### src/rtl/imem_controller.sv
// Instruction memory sequencer: boot loader writes the byte image, then the CPU
// fetches 32-bit little-endian words with a registered, range-checked response.
module imem_controller #(
  parameter int ADDR_WIDTH = 10,
  parameter bit BOOT_HOLD  = 1'b1
) (
  input  logic                  I_clk,
  input  logic                  I_rst_n,
  input  logic                  I_fetch_req,
  input  logic [31:0]           I_fetch_addr,
  output logic                  O_fetch_ready,
  output logic                  O_fetch_valid,
  output logic [31:0]           O_fetch_data,
  output logic                  O_fetch_fault,
  input  logic                  I_load_valid,
  input  logic [7:0]            I_load_data,
  output logic                  O_load_ready,
  input  logic                  I_load_done,
  input  logic                  I_load_restart,
  output logic [ADDR_WIDTH:0]   O_load_count,
  output logic                  O_load_overflow,
  output logic                  O_cpu_hold,
  output logic [ADDR_WIDTH-1:0] O_mem_addr,
  output logic [7:0]            O_mem_wdata,
  output logic                  O_mem_we,
  input  logic [31:0]           I_mem_rdata
);
  localparam int DEPTH = 1 << ADDR_WIDTH;
  localparam logic [ADDR_WIDTH:0] FULL      = (ADDR_WIDTH+1)'(DEPTH);
  localparam logic [31:0]         LAST_WORD = 32'(DEPTH - 4);
  localparam logic [31:0]         NOP       = 32'h0000_0013;

  typedef enum logic {BOOT, RUN} state_t;
  state_t state_q, state_d;

  logic [ADDR_WIDTH-1:0] addr_q;
  logic [7:0]            wdata_q;
  logic                  fetch_hs, fault;

  always_comb begin
    state_d       = state_q;
    O_cpu_hold    = 1'b0;
    O_fetch_ready = 1'b0;
    O_load_ready  = 1'b0;
    O_mem_we      = 1'b0;
    case (state_q)
      BOOT: begin
        O_cpu_hold   = 1'b1;
        O_load_ready = (O_load_count != FULL);
        O_mem_we     = O_load_ready & I_load_valid;
        if (I_load_restart)   state_d = BOOT;
        else if (I_load_done) state_d = RUN;
      end
      default: begin
        O_fetch_ready = 1'b1;
        if (I_load_restart) state_d = BOOT;
      end
    endcase
  end

  assign fetch_hs = O_fetch_ready & I_fetch_req;
  // Address bits above the array also fail the range compare.
  assign fault    = (|I_fetch_addr[1:0]) | (I_fetch_addr > LAST_WORD);

  // Memory port holds its last driven address/data when idle; O_mem_we qualifies it.
  assign O_mem_addr  = O_mem_we ? O_load_count[ADDR_WIDTH-1:0] :
                       fetch_hs ? I_fetch_addr[ADDR_WIDTH-1:0] : addr_q;
  assign O_mem_wdata = O_mem_we ? I_load_data : wdata_q;

  always_ff @(posedge I_clk) begin
    if (!I_rst_n) begin
      state_q         <= BOOT_HOLD ? BOOT : RUN;
      O_load_count    <= '0;
      O_load_overflow <= 1'b0;
      O_fetch_valid   <= 1'b0;
      O_fetch_data    <= '0;
      O_fetch_fault   <= 1'b0;
      addr_q          <= '0;
      wdata_q         <= '0;
    end else begin
      state_q       <= state_d;
      addr_q        <= O_mem_addr;
      wdata_q       <= O_mem_wdata;
      O_fetch_valid <= fetch_hs & ~I_load_restart;
      if (fetch_hs && !I_load_restart) begin
        O_fetch_fault <= fault;
        O_fetch_data  <= fault ? NOP : I_mem_rdata;
      end
      if (I_load_restart) begin
        O_load_count    <= '0;
        O_load_overflow <= 1'b0;
      end else if (state_q == BOOT) begin
        if (O_mem_we) O_load_count <= O_load_count + 1'b1;
        if (O_load_count == FULL && I_load_valid) O_load_overflow <= 1'b1;
      end
    end
  end
endmodule

### config.mk
export PLATFORM = asap7
export DESIGN_NAME = imem_controller
export DESIGN_NICKNAME = d
export VERILOG_FILES = /design/src/rtl/imem_controller.sv
export SDC_FILE = /design/constraint.sdc
export NUM_CORES = 1
export LEC_CHECK = 0
export ABC_AREA = 1
export BUFFER_PORTS_ARGS = -buffer_cell BUFx4_ASAP7_75t_R
export CAP_MARGIN = 20
export CORE_MARGIN = 0.75
export CORE_UTILIZATION = 56
export CORNER = TC
export CTS_BUF_LIST = BUFx4_ASAP7_75t_R
export DETAILED_ROUTE_END_ITERATION = 12
export HOLD_SLACK_MARGIN = 8.0
export PLACE_DENSITY_LB_ADDON = 0.2
export SYNTH_ARGS = -nofsm -noshare
export SYNTH_HDL_FRONTEND = slang
export SYNTH_SLANG_ARGS = --single-unit
### constraint.sdc
# times in ps, capacitances in fF
create_clock -name I_clk -period 663 [get_ports I_clk]
set_input_delay 132.6 -clock I_clk [delete_from_list [all_inputs] [get_ports I_clk]]
set_output_delay 132.6 -clock I_clk [all_outputs]
set_load 2 [all_outputs]
### asap7_excerpts/config.mk
# Excerpt of asap7/config.mk
# A value set with ?= is a default, which the design's own settings replace.
export DONT_USE_CELLS          = *x1p*_ASAP7* *xp*_ASAP7*
export DONT_USE_CELLS          += SDF* ICG*
export MIN_ROUTING_LAYER       ?= M2
export MIN_CLK_ROUTING_LAYER   ?= M4
export MAX_ROUTING_LAYER       ?= M7
### asap7_excerpts/tech.lef
# Excerpt of asap7/lef/asap7_tech_1x_201209.lef
LAYER M2
  TYPE ROUTING ;
  DIRECTION HORIZONTAL ;
  WIDTH 0.018 ;
  PITCH 0.045 0.036 ;
END M2
LAYER M3
  TYPE ROUTING ;
  DIRECTION VERTICAL ;
  PITCH 0.036 ;
  WIDTH 0.018 ;
END M3
LAYER M4
  TYPE ROUTING ;
  DIRECTION HORIZONTAL ;
  PITCH 0.048 ;
  WIDTH 0.024 ;
END M4
LAYER M5
  TYPE ROUTING ;
  DIRECTION VERTICAL ;
  PITCH 0.048 ;
  WIDTH 0.024 ;
END M5
LAYER M6
  TYPE ROUTING ;
  DIRECTION HORIZONTAL ;
  PITCH 0.064 ;
  WIDTH 0.032 ;
END M6
LAYER M7
  TYPE ROUTING ;
  DIRECTION VERTICAL ;
  PITCH 0.064 ;
  WIDTH 0.032 ;
  TYPE ROUTING ;
  DIRECTION VERTICAL ;
END M7
# Excerpt of asap7/lef/asap7sc7p5t_28_R_1x_220121a.lef
SITE asap7sc7p5t
  CLASS CORE ;
  SIZE 0.054 BY 0.270 ;
END asap7sc7p5t
### asap7_excerpts/setRC.tcl
# Excerpt of asap7/setRC.tcl
# Resistance in kohm and capacitance in fF, per um of wire. Final timing uses extracted values instead.
set_layer_rc -layer M2 -resistance 4.62311E-02 -capacitance 1.84542E-01
set_layer_rc -layer M3 -resistance 3.63251E-02 -capacitance 1.53955E-01
set_layer_rc -layer M4 -resistance 2.03083E-02 -capacitance 1.89434E-01
set_layer_rc -layer M5 -resistance 1.93005E-02 -capacitance 1.71593E-01
set_layer_rc -layer M6 -resistance 1.18619E-02 -capacitance 1.76146E-01
set_layer_rc -layer M7 -resistance 1.25311E-02 -capacitance 1.47030E-01
set_wire_rc -signal -resistance 3.23151E-02 -capacitance 1.73323E-01
set_wire_rc -clock -resistance 5.13971E-02 -capacitance 1.44549E-01
### asap7_excerpts/cells.lib
/* Excerpt of the cell library that the flow read, with its values unchanged. Cells: for some kinds
   of gate, the type with the most instances after synthesis. Some cells of the worst setup path
   after synthesis are included. Delay tables are given for some arcs of that path. All files have
   the units and conditions of the first. Other cells, attributes and tables are omitted. */
/* asap7/lib/NLDM/asap7sc7p5t_AO_RVT_TT_nldm_211120.lib.gz */
library (asap7sc7p5t_AO_RVT_TT_nldm_211120) {
  delay_model : table_lookup;
  capacitive_load_unit (1,ff);
  leakage_power_unit : "1pW";
  time_unit : "1ps";
  voltage_unit : "1V";
  nom_temperature : 25;
  nom_voltage : 0.7;
  operating_conditions (PVT_0P7V_25C) {
    process : 1;
    temperature : 25;
    voltage : 0.7;
  }
  lu_table_template (delay_template_7x7_x1) {
    variable_1 : input_net_transition;
    variable_2 : total_output_net_capacitance;
  }
  cell (AOI21x1_ASAP7_75t_R) {
    area : 0.11664;
    leakage_power () {
      value : 126.959;
    }
    pin (Y) {
      direction : output;
      function : "(!A1 * !B) + (!A2 * !B)";
      max_capacitance : 23.04;
      timing () {
        related_pin : "A2";
        timing_sense : negative_unate;
        timing_type : combinational;
        cell_rise (delay_template_7x7_x1) {
          index_1 ("5, 10, 20, 40, 80, 160, 320");
          index_2 ("0.36, 0.72, 1.44, 2.88, 5.76, 11.52, 23.04");
          values ( \
            "8.81627, 10.2534, 13.0825, 18.6841, 29.846, 52.1161, 96.6249", \
            "10.205, 11.6247, 14.4887, 20.0967, 31.2791, 53.5571, 98.0454", \
            "12.4691, 14.1163, 17.1697, 22.8172, 33.9947, 56.2696, 100.784", \
            "15.6743, 17.6764, 21.3561, 27.8388, 39.3208, 61.6117, 106.311", \
            "20.0445, 22.7222, 27.3163, 35.4464, 48.9634, 72.4076, 117.14", \
            "26.1347, 29.6034, 35.6474, 46.218, 63.007, 91.2883, 138.723", \
            "35.3782, 39.8761, 47.9934, 61.3944, 83.2175, 118.549, 175.997" \
          );
        }
      }
    }
    pin (A1) {
      direction : input;
      capacitance : 1.11252;
      rise_capacitance : 1.09883;
      fall_capacitance : 1.11252;
    }
    pin (A2) {
      direction : input;
      capacitance : 0.963289;
      rise_capacitance : 0.963289;
      fall_capacitance : 0.962465;
    }
    pin (B) {
      direction : input;
      capacitance : 1.13437;
      rise_capacitance : 1.13437;
      fall_capacitance : 1.1324;
    }
  }
}
/* asap7/lib/NLDM/asap7sc7p5t_INVBUF_RVT_TT_nldm_220122.lib.gz */
library (asap7sc7p5t_INVBUF_RVT_TT_nldm_211120) {
  lu_table_template (delay_template_7x7_x1) {
    variable_1 : input_net_transition;
    variable_2 : total_output_net_capacitance;
  }
  cell (BUFx4f_ASAP7_75t_R) {
    area : 0.11664;
    pin (Y) {
      direction : output;
      function : "A";
      max_capacitance : 184.32;
      timing () {
        related_pin : "A";
        timing_sense : positive_unate;
        timing_type : combinational;
        cell_fall (delay_template_7x7_x1) {
          index_1 ("5, 10, 20, 40, 80, 160, 320");
          index_2 ("2.88, 5.76, 11.52, 23.04, 46.08, 92.16, 184.32");
          values ( \
            "17.5583, 20.5875, 25.786, 35.4786, 54.4053, 92.0389, 167.31", \
            "19.3682, 22.2991, 27.5197, 37.2111, 56.1482, 93.8248, 169.025", \
            "22.941, 25.9408, 31.1485, 40.7929, 59.7147, 97.3682, 172.606", \
            "29.1482, 32.2832, 37.5894, 47.3104, 66.2207, 103.872, 179.093", \
            "37.6572, 41.0096, 46.4767, 56.3074, 75.2479, 112.885, 188.077", \
            "49.3272, 53.0293, 58.8719, 68.9032, 87.8997, 125.603, 200.791", \
            "65.1714, 69.4228, 75.8664, 86.4103, 105.288, 142.726, 217.684" \
          );
        }
      }
    }
    pin (A) {
      direction : input;
      capacitance : 1.00419;
      rise_capacitance : 1.00419;
      fall_capacitance : 1.00375;
    }
  }
  cell (INVx1_ASAP7_75t_R) {
    area : 0.04374;
    leakage_power () {
      value : 51.1588;
    }
    pin (Y) {
      direction : output;
      function : "!A";
      max_capacitance : 46.08;
    }
    pin (A) {
      direction : input;
      capacitance : 0.619928;
      rise_capacitance : 0.619928;
      fall_capacitance : 0.619647;
    }
  }
}
/* asap7/lib/NLDM/asap7sc7p5t_SEQ_RVT_TT_nldm_220123.lib */
library (asap7sc7p5t_SEQ_RVT_TT_nldm_220123) {
  cell (DFFHQNx1_ASAP7_75t_R) {
    area : 0.2916;
    leakage_power () {
      value : 229.737;
    }
    pin (QN) {
      direction : output;
      function : "IQN";
      max_capacitance : 46.08;
    }
    pin (CLK) {
      direction : input;
      capacitance : 0.474736;
      rise_capacitance : 0.474467;
      fall_capacitance : 0.474736;
    }
    pin (D) {
      direction : input;
      capacitance : 0.558822;
      rise_capacitance : 0.558822;
      fall_capacitance : 0.555706;
    }
    ff (IQN,IQNN) {
      clocked_on : "CLK";
      next_state : "!D";
    }
  }
}
/* asap7/lib/NLDM/asap7sc7p5t_SIMPLE_RVT_TT_nldm_211120.lib.gz */
library (asap7sc7p5t_SIMPLE_RVT_TT_nldm_211120) {
  lu_table_template (delay_template_7x7_x1) {
    variable_1 : input_net_transition;
    variable_2 : total_output_net_capacitance;
  }
  cell (AND2x2_ASAP7_75t_R) {
    area : 0.08748;
    pin (Y) {
      direction : output;
      function : "(A * B)";
      max_capacitance : 92.16;
      timing () {
        related_pin : "B";
        timing_sense : positive_unate;
        timing_type : combinational;
        cell_rise (delay_template_7x7_x1) {
          index_1 ("5, 10, 20, 40, 80, 160, 320");
          index_2 ("1.44, 2.88, 5.76, 11.52, 23.04, 46.08, 92.16");
          values ( \
            "19.3874, 22.9997, 29.2926, 41.028, 63.9819, 109.645, 200.823", \
            "21.042, 24.6474, 30.9179, 42.684, 65.5665, 111.298, 202.421", \
            "24.0901, 27.6689, 33.958, 45.7099, 68.6626, 114.338, 205.529", \
            "29.1856, 32.8519, 39.2134, 50.9233, 73.883, 119.549, 210.757", \
            "35.9253, 39.6315, 46.0417, 57.8838, 80.9535, 126.654, 217.862", \
            "44.7857, 48.6958, 55.1477, 66.9493, 90.0904, 136.087, 227.247", \
            "55.5272, 59.9823, 66.7524, 78.5316, 101.355, 147.208, 238.648" \
          );
        }
      }
    }
    pin (A) {
      direction : input;
      capacitance : 0.483326;
      rise_capacitance : 0.483326;
      fall_capacitance : 0.470103;
    }
    pin (B) {
      direction : input;
      capacitance : 0.526322;
      rise_capacitance : 0.526025;
      fall_capacitance : 0.526322;
    }
  }
  cell (NAND2x1_ASAP7_75t_R) {
    area : 0.08748;
    leakage_power () {
      value : 91.2355;
    }
    pin (Y) {
      direction : output;
      function : "(!A) + (!B)";
      max_capacitance : 46.08;
    }
    pin (A) {
      direction : input;
      capacitance : 0.990183;
      rise_capacitance : 0.990183;
      fall_capacitance : 0.953971;
    }
    pin (B) {
      direction : input;
      capacitance : 0.990331;
      rise_capacitance : 0.988843;
      fall_capacitance : 0.990331;
    }
  }
  cell (NOR2x1_ASAP7_75t_R) {
    area : 0.08748;
    leakage_power () {
      value : 82.0628;
    }
    pin (Y) {
      direction : output;
      function : "(!A * !B)";
      max_capacitance : 46.08;
    }
    pin (A) {
      direction : input;
      capacitance : 1.00136;
      rise_capacitance : 0.963743;
      fall_capacitance : 1.00136;
    }
    pin (B) {
      direction : input;
      capacitance : 1.01718;
      rise_capacitance : 1.01718;
      fall_capacitance : 1.01471;
    }
  }
}
# Use of the excerpt's cells after synthesis
[synth_cells_by_type] cell_type="NAND2x1" count=93 total_area_um2=8.136
[synth_cells_by_type] cell_type="DFFHQNx1" count=65 total_area_um2=18.954
[synth_cells_by_type] cell_type="AOI21x1" count=61 total_area_um2=7.115
[synth_cells_by_type] cell_type="INVx1" count=60 total_area_um2=2.624
[synth_cells_by_type] cell_type="NOR2x1" count=39 total_area_um2=3.412
[synth_cells_by_type] cell_type="AND2x2" count=6 total_area_um2=0.525
[synth_cells_by_type] cell_type="BUFx4f" count=2 total_area_um2=0.233
[synth_cells_by_type] cell_type="other types (15)" count=85 total_area_um2=9.667
[synth_cells_by_type] cell_type="all cells" count=411 total_area_um2=50.666

# Slew, load and delay along the worst setup path after synthesis
# OpenSTA, ideal clock, no wires.
[synth_path_start] path_kind="input to output" input_arrival_ps=132.6
[synth_arcs] cell_type="AND2x2" arc="B to Y" edges="rise to rise" in_slew_ps=0.0 fanout=2 load_cap_fF=1.87 arc_delay_ps=18.8 t_out_ps=151.4
[synth_arcs] cell_type="OAI21x1" arc="B to Y" edges="rise to fall" in_slew_ps=14.5 fanout=6 load_cap_fF=4.99 arc_delay_ps=23.6 t_out_ps=175.0
[synth_arcs] cell_type="BUFx4f" arc="A to Y" edges="fall to fall" in_slew_ps=37.0 fanout=10 load_cap_fF=8.32 arc_delay_ps=33.7 t_out_ps=208.7
[synth_arcs] cell_type="BUFx3" arc="A to Y" edges="fall to fall" in_slew_ps=19.2 fanout=10 load_cap_fF=9.92 arc_delay_ps=32.4 t_out_ps=241.1
[synth_arcs] cell_type="AOI21x1" arc="A2 to Y" edges="fall to rise" in_slew_ps=26.6 fanout=1 load_cap_fF=2.00 arc_delay_ps=20.9 t_out_ps=262.0
[synth_capture] arrival_time_ps=262.0 t_required_ps=530.4 path_slack_ps=268.4

==> out/qor.csv <==
metric,value,unit
status,completed,
RSZ-0062 raised after global routing,no,
Initial DRC Count,75,
vias per inst,6.15,
Clock Tree Buf Depth,2,
worst hold margin,54.2,ps
hold path start,O_load_overflow,
WS Path Type,flop to output pin,
RePlAce Congestion,0.547,
Final #Nets,628,
post-route setup TNS,0,ps
area post-placement,66.1,um2
Rows,35,
worst-case clock skew,3.53,ps
"Distinct cells, synth",22,
Num Clock Sinks,65,
R2R depth,7,
die area,121,um2
drt pass-1 iters,3,
Top delay family on crit path,simple AND/OR/NAND/NOR gates,
"count leader, synth",NAND2x1,
Worst Hold End,O_load_overflow,
Worst slew margin,0.286,
cell depth of the worst setup path,8,
via total after detailed routing,3846,
static leakage,65.7,nW
Worst R2R End,O_fetch_data[2],
share of cells above drive strength 1,0.348,
crit-path cells,AND2x2 -> AND2x2 -> NAND2x1 -> OAI21x1 -> BUFx6f -> NOR2x1 -> AOI21x1 -> BUFx4,
wire length on M2,365,um
ys flop type,DFFHQNx1,
CP Max Fanout,59,
I/O pins,146,
pwr dens,3460,nW/um2
Tot GR Track Use,0.110,
Max stage delay on crit path,76,ps
final setup fails,0,
CTS Hold Buffers Added,0,
"most used cell, CP",AND2x2,
fill count,515,
"Design Area, Final",67.5,um2
Port Buffers,145,
Root Driver,BUFx4,
Post-CTS Repair Setup Buffers,0,
Synth Cell Area,50.7,um2
first-pass GRT wire length,1.73,mm
CTS tree,done,
Max Slew Vio Count,0,
die width,11.0,um
gr ovfl total,0,
"Req. time, crit path",530,ps
post-synth top area share,0.374,
"Arr. time, crit path",380,ps
min Tclk post-route,513,ps
worst slew pin tran,228,ps
DR DRC count,0,
synth warn,1,
Die Ht,11.0,um
Routed Wire Length,1.03,mm
async set-or-reset flop fraction in the synthesized netlist,0,
CP startpoint kind,flop,
number of global-route vias before repair,3899,
Syn Area/Cell,0.123,um2
fmax,1.95,GHz
nature of the critical path endpoint,output pin,
sequential area share after synthesis,0.374,
"top cells by area, synth","DFFHQNx1 (37%), NAND2x1 (16%), AOI21x1 (14%), NOR2x1 (6.7%), AOI211x1 (5.2%)",
H-tree Lvls,3,
post-route ant nets,0,
Buf/Inv on CP,2,
register bit total from synthesis,65,
WHS Path Cells,1,
length of routed M4 wiring,93,um
Synth-to-Final Area Change,33.3,%
"Period Utilization, post-route",0.773,
Hold Crit Class,flop to flop,
post-detail-place hpwl,797,um
slowest CP cell,DFFHQNx1,
placed cell count,609,
number of buffers created by CTS,9,
routed wl M3,489,um
Routed wire per std cell,1.64,um
clock latency at the later pin of the worst-skew pair,61,ps
R2R Path Start,state_q,
R2R Setup Slk,330,ps
Post-synth top cells,"NAND2x1 (93), DFFHQNx1 (65), AOI21x1 (61), INVx1 (60), NOR2x1 (39)",
Synth area leader,DFFHQNx1,
post-CTS sizing,0,
worst vdd ir,1.41,mV
register clock-pin slew on the reported worst setup and hold paths,22,ps
Non-Filler Instances,625,
"Net Count, Synth",489,
largest net degree at the start of global routing,60,
"Hold Vio Cnt, Final",0,
core area,89.8,um2
Starting Density,0.564,
Ant. Diodes,0,
Post-Synthesis Cells,411,
Max Cap Violations,0,
-- area by class of cell --
class | instances | area [um2] | area share
clock buffer | 9 | 0.919 | 0.0136
clock inverter | 7 | 0.496 | 0.00734
inverter | 63 | 2.81 | 0.0417
multi-input combinational | 263 | 27.2 | 0.403
sequential | 65 | 19.0 | 0.281
tap | 70 | 2.04 | 0.0302
timing repair buffer | 148 | 15.1 | 0.224
-- worst max-delay path by stage --
stage	start	end	slack, ps
finish	O_load_count[3]	O_mem_wdata[1]	150
global route	O_load_count[3]	O_mem_wdata[1]	136
CTS	O_load_count[3]	O_mem_addr[0]	154
detailed placement	I_load_valid	O_mem_addr[0]	188
global placement	I_load_valid	O_mem_wdata[4]	193
floorplan	I_load_valid	O_mem_wdata[0]	268
-- registers in the layout, indices dropped and copies added (netlist names) --
signal,flops
O_fetch_data,32
O_fetch_fault,1
O_fetch_valid,1
O_load_count,11
O_load_overflow,1
addr_q,10
state_q,1
wdata_q,8
-- metrics by stage --
| stage | setup slack (ps) | utilization | power [mW] |
|---|---|---|---|
| global route | 136 | 0.752 | 0.240 |
| global placement | 193 | 0.736 | 0.166 |
| detailed placement | 188 | 0.736 | 0.167 |
| finish | 150 | 0.752 | 0.234 |
| floorplan | 268 | - | 0.146 |
| CTS | 154 | 0.752 | 0.235 |
-- placed cells by master, fill, tap and decap left out --
master / instances
AND2x2: 6
AND3x1: 3
AND4x1: 3
AO21x1: 12
AOI211x1: 15
AOI21x1: 61
BUFx3: 2
BUFx4: 154
BUFx6f: 1
DFFHQNx1: 65
INVx1: 59
INVx2: 8
INVx4: 3
NAND2x1: 93
NAND2x2: 1
NAND3x1: 4
NOR2x1: 39
NOR2x2: 1
OA21x2: 13
OAI21x1: 5
OR3x1: 3
XOR2x2: 4
-- layer usage --
metal,share of wire,global-route usage,up-vias
M7,0,0,-
M6,0,0,0
M5,0.078,0.0564,0
M4,0.090,0.0394,107
M3,0.48,0.214,241
M2,0.36,0.228,1930
M1,-,-,1568
-- report_power, final --
group          total [mW]  internal (mW)  switching, mW
combinational      0.0420         0.0219         0.0201
clock              0.0718         0.0280         0.0438
sequential          0.120          0.118        0.00156
total               0.234          0.168         0.0654
-- cells by family (layout without fill, tap and decap cells) --
| group | Yosys count | in the layout | synth area share |
|---|---|---|---|
| flip-flops | 65 | 65 | 0.374 |
| buffers and inverters | 83 | 227 | 0.0895 |
| AO/OA/AOI/OAI | 106 | 106 | 0.251 |
| AND/OR/NAND/NOR | 153 | 153 | 0.273 |
| XOR/XNOR | 4 | 4 | 0.0127 |
(Power assumes the default switching activity.)
